[src/rtl/flag_pkg.sv]
// Shared definitions for the condition-flag pipeline: flag vector layout
// and the architectural reset value.
package flag_pkg;

    localparam int FLAG_W = 4;

    localparam int FLAG_Z = 3;
    localparam int FLAG_N = 2;
    localparam int FLAG_C = 1;
    localparam int FLAG_V = 0;

    typedef logic [FLAG_W-1:0] flags_t;

    // A cleared datapath result reads as zero, so only Z is set.
    localparam flags_t ARCH_RESET = 4'b1000;

endpackage : flag_pkg

[src/rtl/flag_calc.sv]
// Combinational Z/N/C/V flag generation from one ALU result.
module flag_calc
    import flag_pkg::*;
#(
    parameter int WIDTH = 32
) (
    input  logic [WIDTH-1:0] result_i,
    input  logic             carry_i,
    input  logic             ovf_i,
    output flags_t           flags_o
);

    always_comb begin
        flags_o         = '0;
        flags_o[FLAG_Z] = ~|result_i;
        flags_o[FLAG_N] = result_i[WIDTH-1];
        flags_o[FLAG_C] = carry_i;
        flags_o[FLAG_V] = ovf_i;
    end

endmodule : flag_calc

[src/rtl/flag_fwd_pipe.sv]
// DEPTH-stage condition-flag pipeline with stall/flush, an architectural
// flag register fed by the oldest stage, and youngest-first forwarding.
module flag_fwd_pipe
    import flag_pkg::*;
#(
    parameter int WIDTH = 32,
    parameter int DEPTH = 3
) (
    input  logic                    clk_i,
    input  logic                    rst_ni,
    input  logic                    write_i,
    input  logic [WIDTH-1:0]        in_i,
    input  logic                    carry_in_i,
    input  logic                    ovf_in_i,
    input  logic                    stall_i,
    input  logic                    flush_i,
    output logic [FLAG_W*DEPTH-1:0] stage_flags_o,
    output logic [DEPTH-1:0]        stage_valid_o,
    output logic [FLAG_W-1:0]       arch_flags_o,
    output logic [FLAG_W-1:0]       fwd_flags_o,
    output logic                    fwd_hit_o
);

    flags_t                         new_flags;
    logic [DEPTH-1:0][FLAG_W-1:0]   flags_q;
    logic [DEPTH-1:0][FLAG_W-1:0]   flags_d;
    logic [DEPTH-1:0]               valid_q;
    logic [DEPTH-1:0]               valid_d;
    flags_t                         arch_q;
    flags_t                         arch_d;
    flags_t                         fwd_flags;
    logic                           advance;

    flag_calc #(
        .WIDTH (WIDTH)
    ) u_flag_calc (
        .result_i (in_i),
        .carry_i  (carry_in_i),
        .ovf_i    (ovf_in_i),
        .flags_o  (new_flags)
    );

    assign advance = ~flush_i & ~stall_i;

    // Flush only kills valid bits; flag payloads stay where they are.
    generate
        for (genvar gi = 0; gi < DEPTH; gi++) begin : gen_stage
            if (gi == 0) begin : gen_head
                assign flags_d[gi] = advance ? (write_i ? new_flags : '0) : flags_q[gi];
                assign valid_d[gi] = flush_i ? 1'b0
                                   : (advance ? write_i : valid_q[gi]);
            end else begin : gen_body
                assign flags_d[gi] = advance ? flags_q[gi-1] : flags_q[gi];
                assign valid_d[gi] = flush_i ? 1'b0
                                   : (advance ? valid_q[gi-1] : valid_q[gi]);
            end
        end
    endgenerate

    // Only a valid oldest entry retires, and only on an advancing cycle.
    assign arch_d = (advance && valid_q[DEPTH-1]) ? flags_q[DEPTH-1] : arch_q;

    always_ff @(posedge clk_i or negedge rst_ni) begin
        if (!rst_ni) begin
            flags_q <= '0;
            valid_q <= '0;
            arch_q  <= ARCH_RESET;
        end else begin
            flags_q <= flags_d;
            valid_q <= valid_d;
            arch_q  <= arch_d;
        end
    end

    // Scan oldest to youngest so the lowest-index valid stage wins.
    always_comb begin
        fwd_flags = arch_q;
        for (int s = DEPTH - 1; s >= 0; s--) begin
            if (valid_q[s]) begin
                fwd_flags = flags_q[s];
            end
        end
    end

    assign stage_flags_o = flags_q;
    assign stage_valid_o = valid_q;
    assign arch_flags_o  = arch_q;
    assign fwd_flags_o   = fwd_flags;
    assign fwd_hit_o     = |valid_q;

endmodule : flag_fwd_pipe

[config.mk]
export PLATFORM = ihp-sg13g2
export DESIGN_NAME = flag_fwd_pipe
export DESIGN_NICKNAME = d
export VERILOG_FILES = /design/src/rtl/flag_pkg.sv /design/src/rtl/flag_calc.sv /design/src/rtl/flag_fwd_pipe.sv
export SDC_FILE = /design/constraint.sdc
export NUM_CORES = 1
export LEC_CHECK = 0
export BUFFER_PORTS_ARGS = -buffer_cell sg13g2_buf_2
export CAP_MARGIN = 5
export CORE_MARGIN = 30
export CORE_UTILIZATION = 45
export DETAILED_ROUTE_END_ITERATION = 6
export PLACE_DENSITY = 0.77
export SLEW_MARGIN = 0
export SYNTH_ARGS = -nofsm -noshare
export SYNTH_HDL_FRONTEND = slang
export SYNTH_SLANG_ARGS = --single-unit
[constraint.sdc]
create_clock -name clk_i -period 0.8 [get_ports clk_i]
set_input_delay 0.04 -clock clk_i [delete_from_list [all_inputs] [get_ports clk_i]]
set_output_delay 0.04 -clock clk_i [all_outputs]
set_load 0.02 [all_outputs]
==> results of run 1 <==
## worst max-delay path by stage
stage	depth (start not counted)	slack, ns	start	end
2_1_floorplan	4	0.006	stage_valid_o[2]	fwd_flags_o[0]
3_3_place_gp	5	0.05	in_i[11]	stage_flags_o[3]
3_5_place_dp	4	0.02	stage_valid_o[2]	fwd_flags_o[0]
4_1_cts	4	-0.15	stage_valid_o[2]	fwd_flags_o[0]
5_1_grt	4	-0.24	stage_valid_o[2]	fwd_flags_o[0]
6_report	4	-0.14	stage_valid_o[2]	fwd_flags_o[1]
## power groups by stage
stage	Sequential (W)	Combinational, W	Clock [W]
2_1_floorplan	0.00154	0.000150	0
6_report	0.00150	0.000432	0.000321
3_3_place_gp	0.00151	0.000420	0
5_1_grt	0.00150	0.000471	0.000372
3_5_place_dp	0.00151	0.000430	0
4_1_cts	0.00149	0.000435	0.000330
## sequential cells by signal, summed over array words and instances (netlist names)
register       flops
stage_flags_o     12
arch_flags_o       4
stage_valid_o      3
## layer usage
metal / routed length, um / track usage (%) / share of wire [%] / vias to the layer above
Metal4: 16 / 0 / 0.30 / 0
Metal5: 0 / 0 / 0 / -
Metal2: 2550 / 10.6 / 48 / 435
Metal3: 2770 / 8.70 / 52 / 6
Metal1: - / - / - / 504
## timing repair
item / in CTS / in global routing
setup buffers: 1 / 3
pin swaps: 2 / 1
hold buffers: 1 / 0
hold endpoints to repair: 3 / 0
resized for setup: 1 / 2
setup endpoints to repair: 5 / 5
## cells by family after synthesis
| family | count (synthesis) | share of synthesized area, % |
|---|---|---|
| mux | 14 | 14.4 |
| buf+inv | 8 | 3.41 |
| compound gates | 18 | 9.29 |
| flops | 19 | 52.9 |
| simple gates | 35 | 19.9 |
## worst register-to-register path, delay by kind of cell (launching register included)
family	cells	stage delay (ns)
buf+inv	1	0.12
mux	1	0.16
simple gates	1	0.10
flops	1	0.24
## area by class of cell
class                           count  area (um2)  area share [%]
Multi-Input combinational cell     67         767            30.9
Clock buffer                        5        45.4            1.82
Sequential cell                    19         934            37.6
Timing Repair Buffer               76         711            28.6
Clock inverter                      1        5.44           0.219
Inverter                            4        21.8           0.876
## metrics by stage
stage               instance area [um2]  total power (W)
finish                             2490          0.00225
floorplan                          1760          0.00169
global route                       2490          0.00234
CTS                                2450          0.00226
detailed placement                 2370          0.00194
global placement                   2370          0.00193
## layout by cell type, fill, tap and decap left out, drive strengths merged
master        n
nor2          2
nor4          6
nand2b        8
nor3          1
buf          80
nand4         1
or3           1
dfrbpq       19
nand2        10
or4           1
o21ai        15
inv           5
mux2         14
nand3         4
a21oi         3
and3          1
dlygate4sd3   1
==> impl_metrics.py, run 1 <==
metrics = {
    "place": {
        "gp_congestion": 0.616,
        "hpwl_mm": 4.58,
        "port_buffers": 62,
        "dp_cells": 161,
        "post-place-ws_ns": 0.0241,
    },
    "status": {
        "violations": "negative setup slack",
        "status": "finished with violations",
    },
    "sta": {
        "hold_ws_ns": 0.00734,
        "skew_ns": 0.00616,
        "fmax_mhz": 1070,
        "hold_violations": 0,
        "worstMarginPinSlew_ns": 0.169,
        "finalSetupTns_ns": -0.513,
        "setup_viol": 4,
        "min_period_over_period_pct": 117,
        "relSlewSlack_pct": 93.3,
        "fin_ws_ns": -0.136,
        "drv_slew": 0,
        "rsz0062_at_grt": "true",
        "finalCriticalPeriod_ns": 0.936,
        "drv_fanout": 0,
    },
    "die": {
        "core-area_um2": 3740,
        "tapCellCount": 0,
        "start_util_pct": 46.9,
        "die_w_um": 123,
        "dieArea_um2": 15000,
        "die_h_um": 123,
        "boundaryPins": 63,
        "rows": 16,
    },
    "power": {
        "vdd_drop_max_mv": 8.84,
        "intPower_w": 0.00177,
        "p_sw_w": 0.000478,
        "pwr-share-clk_pct": 14.3,
        "seqPwrFrac_pct": 66.5,
        "switching_share_pct": 21.2,
        "p_leak_nw": 94.9,
        "power_density_nw_per_um2": 905,
        "p_comb_share_pct": 19.2,
    },
    "worst_setup_path": {
        "reg2reg_to": "arch_flags_o[2]",
        "crit_path_max_incr_delay_ns": 0.24,
        "cp_cell_sequence": "mux2_1 > o21ai_1 > o21ai_1 > buf_2",
        "critical_path.startpoint_type": "flip-flop",
        "rrSetupSlack_ns": 0.06,
        "endpoint_kind": "output port",
        "reg2reg_depth": 3,
        "path_delay_family": "flip-flops",
        "slowest_stage": "dfrbpq_2",
        "critPathMaxFanout": 7,
        "path_buf_inv": 1,
        "critPathKind": "flip-flop to output port",
        "r2r-start": "stage_valid_o[2]",
        "crit_path_frequent_cell": "o21ai_1",
        "crit_required_ns": 0.76,
        "cp.arrival_ns": 0.90,
    },
    "cts": {
        "htreeDepth": 2,
        "cts_tree": "built",
        "cts.path.max_buffers": 2,
        "numCtsBuffers": 5,
        "clock_latency_ns": 0.19,
        "cts_sinks": 19,
        "clkTransAtPathRegs_ns": 0.06,
        "root_buffer": "buf_2",
    },
    "global_routing": {
        "grt_pass1_wl_mm": 7.59,
        "grt.total_usage_pct": 4.78,
        "grt_max_degree": 9,
        "antenna_found_initial": 0,
        "gr-total-overflow": 0,
        "grt_pass1_vias": 1005,
    },
    "synth": {
        "post-synth-top-count-cell": "dfrbpq_1",
        "netlist_top_cells_count": "dfrbpq_1, o21ai_1, mux2_1",
        "synth_cell_type_count": 21,
        "yosys.area.top_type": "dfrbpq_1",
        "netlist.area_leader.share_pct": 52.9,
        "yosysWarnings": 1,
        "netlist_instances": 94,
        "syn_area_um2": 1760,
        "synthesis.nets": 133,
        "synth-main-ff-cell": "dfrbpq_1",
        "ys_ff_latch": 19,
        "syn_avg_cell_area_um2": 18.7,
        "synth.area.top_cells": "dfrbpq_1, mux2_1, o21ai_1, nand2b_1, nand2_1",
        "yosysSeqAreaShare_pct": 52.9,
    },
    "drt": {
        "via_per_inst": 5.49,
        "ant_nets": 0,
        "drc": 0,
        "drt-total-wl_mm": 5.34,
        "drt-initial-drc-count": 45,
        "first_pass_iters": 4,
        "wl_per_cell_um": 31.0,
        "vias": 945,
    },
    "finish": {
        "fillerInstances": 195,
        "nNetsFinal": 212,
        "stdcell_count": 172,
        "antenna_cells": 0,
        "area_growth_pct": 41.4,
        "drive_gt1_share_pct": 45.3,
        "utilization_pct": 66.4,
    },
    "run": {
        "drv.max_cap_violation_count": 0,
    },
    "worst_hold_path": {
        "hold_path.startpoint": "ovf_in_i",
        "whs_endpoint": "stage_flags_o[0]",
        "hold_class": "input port to flip-flop",
        "whs_path_depth": 3,
    },
}
(Power assumes the default switching activity.)
==> run 2: changes to the inputs <==
--- a/config.mk
+++ b/config.mk
@@ -13,2 +13,3 @@
 export PLACE_DENSITY = 0.77
+export RECOVER_POWER = 50
 export SLEW_MARGIN = 0
==> constraint.sdc (replaced) <==
create_clock -name clk_i -period 0.8 [get_ports clk_i]
set_input_delay 0.08 -clock clk_i [delete_from_list [all_inputs] [get_ports clk_i]]
set_output_delay 0.08 -clock clk_i [all_outputs]
set_load 0.02 [all_outputs]
==> run 2 against run 1 <==
  * The flow still finishes with violations (negative setup slack)
  * Sequential share of layout area grew 0.51 points
  * Maximum frequency shrank 4.0%
  * Final cell count shrank 1.2%
  * Critical path depth is the same
  * Register-to-register slack lost 0.08 ns
  * Largest power group unchanged
  * Highest routed layer unchanged
==> impl_metrics.py, run 2 (synthesized netlist as in run 1, its figures left out) <==
metrics = {
    "worst_setup_path": {
        "crit_required_ns": 0.72,
        "critPathKind": "flip-flop to output port",
        "cp.arrival_ns": 0.90,
        "endpoint_kind": "output port",
        "critical_path.startpoint_type": "flip-flop",
        "critPathMaxFanout": 6,
    },
    "cts": {
        "clock_latency_ns": 0.18,
        "root_buffer": "buf_2",
        "numCtsBuffers": 5,
        "cts_tree": "built",
        "cts_sinks": 19,
        "cts.path.max_buffers": 2,
        "clkTransAtPathRegs_ns": 0.06,
        "htreeDepth": 2,
    },
    "global_routing": {
        "gr-total-overflow": 0,
        "grt_max_degree": 9,
        "grt.total_usage_pct": 4.39,
        "antenna_found_initial": 0,
        "grt_pass1_wl_mm": 6.96,
        "grt_pass1_vias": 934,
    },
    "die": {
        "boundaryPins": 63,
        "core-area_um2": 3740,
        "tapCellCount": 0,
        "dieArea_um2": 15000,
        "die_w_um": 123,
        "start_util_pct": 46.9,
        "rows": 16,
        "die_h_um": 123,
    },
    "sta": {
        "drv_slew": 0,
        "rsz0062_at_grt": "true",
        "drv_fanout": 0,
        "fin_ws_ns": -0.175,
        "finalSetupTns_ns": -0.771,
        "hold_violations": 0,
        "setup_viol": 8,
        "skew_ns": 0.00765,
        "worstMarginPinSlew_ns": 0.214,
        "min_period_over_period_pct": 122,
        "fmax_mhz": 1030,
        "finalCriticalPeriod_ns": 0.975,
        "relSlewSlack_pct": 91.5,
    },
    "drt": {
        "drt-initial-drc-count": 39,
        "drc": 0,
        "drt-total-wl_mm": 4.91,
        "wl_metal4_um": 23,
        "wl_per_cell_um": 28.9,
        "ant_nets": 0,
        "wl_metal2_mm": 2.31,
        "vias": 883,
        "wl_metal3_mm": 2.57,
        "via_per_inst": 5.19,
        "first_pass_iters": 4,
    },
    "place": {
        "placed_area_um2": 2390,
        "hpwl_mm": 4.31,
        "gp_congestion": 0.617,
        "port_buffers": 62,
    },
    "finish": {
        "regArea_um2": 933,
        "drive_gt1_share_pct": 41.8,
        "multi_input_area_um2": 764,
        "utilization_pct": 65.4,
        "area_growth_pct": 39.2,
        "largest_reg_flops": 12,
        "fillerInstances": 193,
        "nNetsFinal": 208,
        "layout_commonest_cell": "buf_2",
        "antenna_cells": 0,
        "final_cell_mix": "buf_2, dfrbpq_1, o21ai_1, mux2_1, buf_1",
        "design_area_um2": 2450,
    },
    "power": {
        "seqPwrFrac_pct": 66.1,
        "p_comb_share_pct": 18.5,
        "total_power_w": 0.00224,
        "vdd_drop_max_mv": 4.03,
        "switching_share_pct": 20.3,
        "p_sw_w": 0.000456,
        "p_leak_nw": 95.8,
        "power_density_nw_per_um2": 917,
        "pwr-share-clk_pct": 15.4,
        "intPower_w": 0.00179,
    },
    "status": {
        "violations": "negative setup slack",
        "status": "finished with violations",
    },
    "run": {
        "drv.max_cap_violation_count": 0,
    },
    "worst_hold_path": {
        "hold_class": "input port to flip-flop",
    },
}
## run 2: changes by cell type in the layout (fill, tap and decap cells not counted), sizes merged
| cell | delta |
|---|---|
| buf | -1 |
| dlygate4sd3 | -1 |
## run 2: power by group through the flow
stage          clock, W  combinational, W  sequential [W]
4_1_cts        0.000357          0.000428         0.00148
3_3_place_gp          0          0.000420         0.00150
2_1_floorplan         0          0.000151         0.00155
6_report       0.000345          0.000416         0.00148
5_1_grt        0.000391          0.000449         0.00149
3_5_place_dp          0          0.000427         0.00151
## run 2: what timing repair did
action | in CTS | in global routing
endpoints found under the hold margin | 0 | 0
setup buffers | 1 | 0
hold buffers | 0 | 0
setup endpoints to repair | 5 | 9
pin swaps | 1 | 2
gates resized for setup | 0 | 0
## run 2: final timing paths
kind | start | endpoint | slack, ns | depth (start not counted)
setup reg to reg | stage_valid_o[2] | arch_flags_o[1] | -0.02 | 4
setup / recovery | stage_valid_o[2] | fwd_flags_o[0] | -0.18 | 4
hold / removal | in_i[31] | stage_flags_o[2] | 0.05 | 3
min in group asynchronous | rst_ni | stage_flags_o[6] | 0.16 | 1
hold reg to reg | arch_flags_o[3] | arch_flags_o[3] | 0.31 | 2
max in group asynchronous | rst_ni | stage_flags_o[7] | 0.35 | 2
## run 2: layout make-up
class,instances,area share (%)
clock buffers,7,2.45
clock inverters,1,0.222
inverters,4,0.890
multi-input cells,67,31.2
flip-flops and latches,19,38.1
repair buffers,72,27.1
## run 2: layer usage
layer | part of all wire, % | vias to the layer above | global-route usage (%)
Metal5 | 0 | - | 0
Metal4 | 0.47 | 0 | 0
Metal3 | 52 | 6 | 8.35
Metal2 | 47 | 378 | 9.26
Metal1 | - | 499 | -
## run 2: critical path, stage by stage (launching register included)
cell and delay (ns):
dfrbpq_2 0.24, mux2_1 0.18, o21ai_1 0.10, o21ai_1 0.08
buf_2 0.11
## run 2: through the flow
stage / cells / hold WS, ns / setup WS, ns
floorplan: 94 / 0.133 / 0.0178
global placement: 161 / 0.232 / 0.0128
detailed placement: 161 / 0.236 / -0.0310
CTS: 170 / 0.0362 / -0.164
global route: 170 / 0.0435 / -0.244
finish: 170 / 0.0516 / -0.175
==> run 3: changes to the inputs <==
CORE_AREA = 30 30 93 96   (was not set)
CORE_MARGIN = not set   (was 30)
CORE_UTILIZATION = not set   (was 45)
CTS_BUF_LIST = sg13g2_buf_8   (was not set)
DIE_AREA = 0 0 123 126   (was not set)
==> run 3 against run 2 <==
  * The run still ends with negative setup slack unresolved
  * Clock power up 110%
  * Combinational power down 1%
  * Hold slack gained 0.038 ns
  * Count of clock-buffer cells in the layout decreased by 2
  * Final cell count rose by 0.59%
  * Critical path type unchanged
  * Critical endpoint is now fwd_flags_o[1]
  * Largest cell class unchanged
==> impl_metrics.py, run 3 (synthesized netlist as in run 1, its figures left out) <==
metrics = {
    "global_routing": {
        "grt_max_degree": 9,
        "grt_pass1_wl_mm": 7.21,
        "grt.total_usage_pct": 4.48,
        "antenna_found_initial": 0,
        "grt_pass1_vias": 952,
        "gr-total-overflow": 0,
    },
    "finish": {
        "regArea_um2": 933,
        "utilization_pct": 62.1,
        "multi_input_area_um2": 767,
        "nNetsFinal": 209,
        "fillerInstances": 221,
        "antenna_cells": 0,
        "largest_reg_flops": 12,
        "area_growth_pct": 41.6,
        "final_cell_mix": "buf_2, dfrbpq_1, buf_1, o21ai_1, mux2_1",
        "drive_gt1_share_pct": 39.2,
        "stdcell_count": 171,
        "layout_commonest_cell": "buf_2",
    },
    "place": {
        "dp_cells": 162,
        "post-place-ws_ns": -0.00993,
        "gp_congestion": 0.634,
        "port_buffers": 62,
        "hpwl_mm": 4.37,
    },
    "die": {
        "tapCellCount": 0,
        "dieArea_um2": 15500,
        "rows": 17,
        "start_util_pct": 43.8,
        "die_w_um": 123,
        "die_h_um": 126,
        "boundaryPins": 63,
        "core-area_um2": 4010,
    },
    "cts": {
        "cts.path.max_buffers": 2,
        "cts_sinks": 19,
        "clock_latency_ns": 0.14,
        "numCtsBuffers": 5,
        "htreeDepth": 2,
        "root_buffer": "buf_8",
        "cts_tree": "built",
        "clkTransAtPathRegs_ns": 0.03,
        "ctsResizeCount": 0,
    },
    "worst_setup_path": {
        "endpoint_kind": "output port",
        "crit_required_ns": 0.72,
        "critPathMaxFanout": 7,
        "critPathKind": "flip-flop to output port",
        "critical_path.startpoint_type": "flip-flop",
        "cp.arrival_ns": 0.84,
    },
    "drt": {
        "drt-total-wl_mm": 5.14,
        "ant_nets": 0,
        "drc": 0,
        "wl_per_cell_um": 30.0,
        "drt-initial-drc-count": 24,
        "first_pass_iters": 4,
        "vias": 932,
        "via_per_inst": 5.45,
    },
    "sta": {
        "drv_slew": 0,
        "relSlewSlack_pct": 91.1,
        "finalCriticalPeriod_ns": 0.916,
        "drv_fanout": 0,
        "setup_viol": 4,
        "min_period_over_period_pct": 115,
        "fmax_mhz": 1090,
        "fin_ws_ns": -0.116,
        "hold_violations": 0,
        "skew_ns": 0.00176,
        "rsz0062_at_grt": "true",
        "worstMarginPinSlew_ns": 0.224,
    },
    "power": {
        "p_sw_w": 0.000529,
        "p_comb_share_pct": 15.6,
        "intPower_w": 0.00210,
        "p_leak_nw": 109,
        "seqPwrFrac_pct": 56.7,
        "total_power_w": 0.00263,
        "switching_share_pct": 20.1,
        "pwr-share-clk_pct": 27.7,
        "vdd_drop_max_mv": 5.68,
        "power_density_nw_per_um2": 1060,
    },
    "status": {
        "violations": "negative setup slack",
        "status": "finished with violations",
    },
    "worst_hold_path": {
        "hold_class": "input port to flip-flop",
    },
    "run": {
        "drv.max_cap_violation_count": 0,
    },
}
[run 3: cell count changes in the layout (fill, tap and decap cells not counted), sizes merged]
cell | before | now
inv | 5 | 7
buf | 79 | 78
[run 3: path summary, 6_finish.rpt]
path / end / cells past startpoint / slack [ns] / start
worst max-delay path: fwd_flags_o[1] / 4 / -0.12 / stage_valid_o[2]
worst min-delay path: stage_valid_o[1] / 2 / 0.09 / flush_i
worst max register to register: arch_flags_o[2] / 3 / 0.09 / stage_valid_o[2]
worst min register to register: arch_flags_o[3] / 2 / 0.31 / arch_flags_o[3]
max in group asynchronous: stage_valid_o[1] / 2 / 0.31 / rst_ni
min in group asynchronous: stage_flags_o[10] / 1 / 0.19 / rst_ni
[run 3: critical path, cell delays in order (launching register included)]
cell      delay (ns)
dfrbpq_2        0.23
mux2_1          0.18
o21ai_1         0.10
o21ai_1         0.08
buf_2           0.11
[run 3: final cells by class]
| class | instances | share of cell area (%) |
|---|---|---|
| inverters | 4 | 0.875 |
| clock buffers | 5 | 4.74 |
| multi-input cells | 67 | 30.8 |
| flip-flops and latches | 19 | 37.5 |
| clock inverters | 3 | 0.656 |
| repair buffers | 73 | 25.4 |
[run 3: routing by layer]
layer   global-route usage [%]  vias to the layer above  routed length [um]
Metal1                       -                      504                   -
Metal2                    9.47                      416                2380
Metal3                    8.53                       12                2740
Metal4                       0                        0                  23
Metal5                       0                        -                   0
[run 3: repair_timing]
action                                  4_1_cts  5_1_grt
pin swaps                                     2        2
hold buffers                                  0        0
setup buffers                                 1        0
endpoints found under the setup margin        4        4
[run 3: power by group through the flow]
stage	clock network [W]	logic (W)	registers, W
3_5_place_dp	0	0.000426	0.00150
2_1_floorplan	0	0.000151	0.00155
5_1_grt	0.000786	0.000445	0.00150
6_report	0.000729	0.000411	0.00149
4_1_cts	0.000736	0.000430	0.00149
3_3_place_gp	0	0.000419	0.00150
[run 3: through the flow]
stage	hold WS, ns	instance area, um2	setup TNS (ns)
6_report	0.0899	2490	-0.417
4_1_cts	0.0848	2510	-0.447
3_3_place_gp	0.235	2370	0
5_1_grt	0.0818	2490	-0.624
3_5_place_dp	0.235	2370	-0.00993
2_1_floorplan	0.133	1770	0
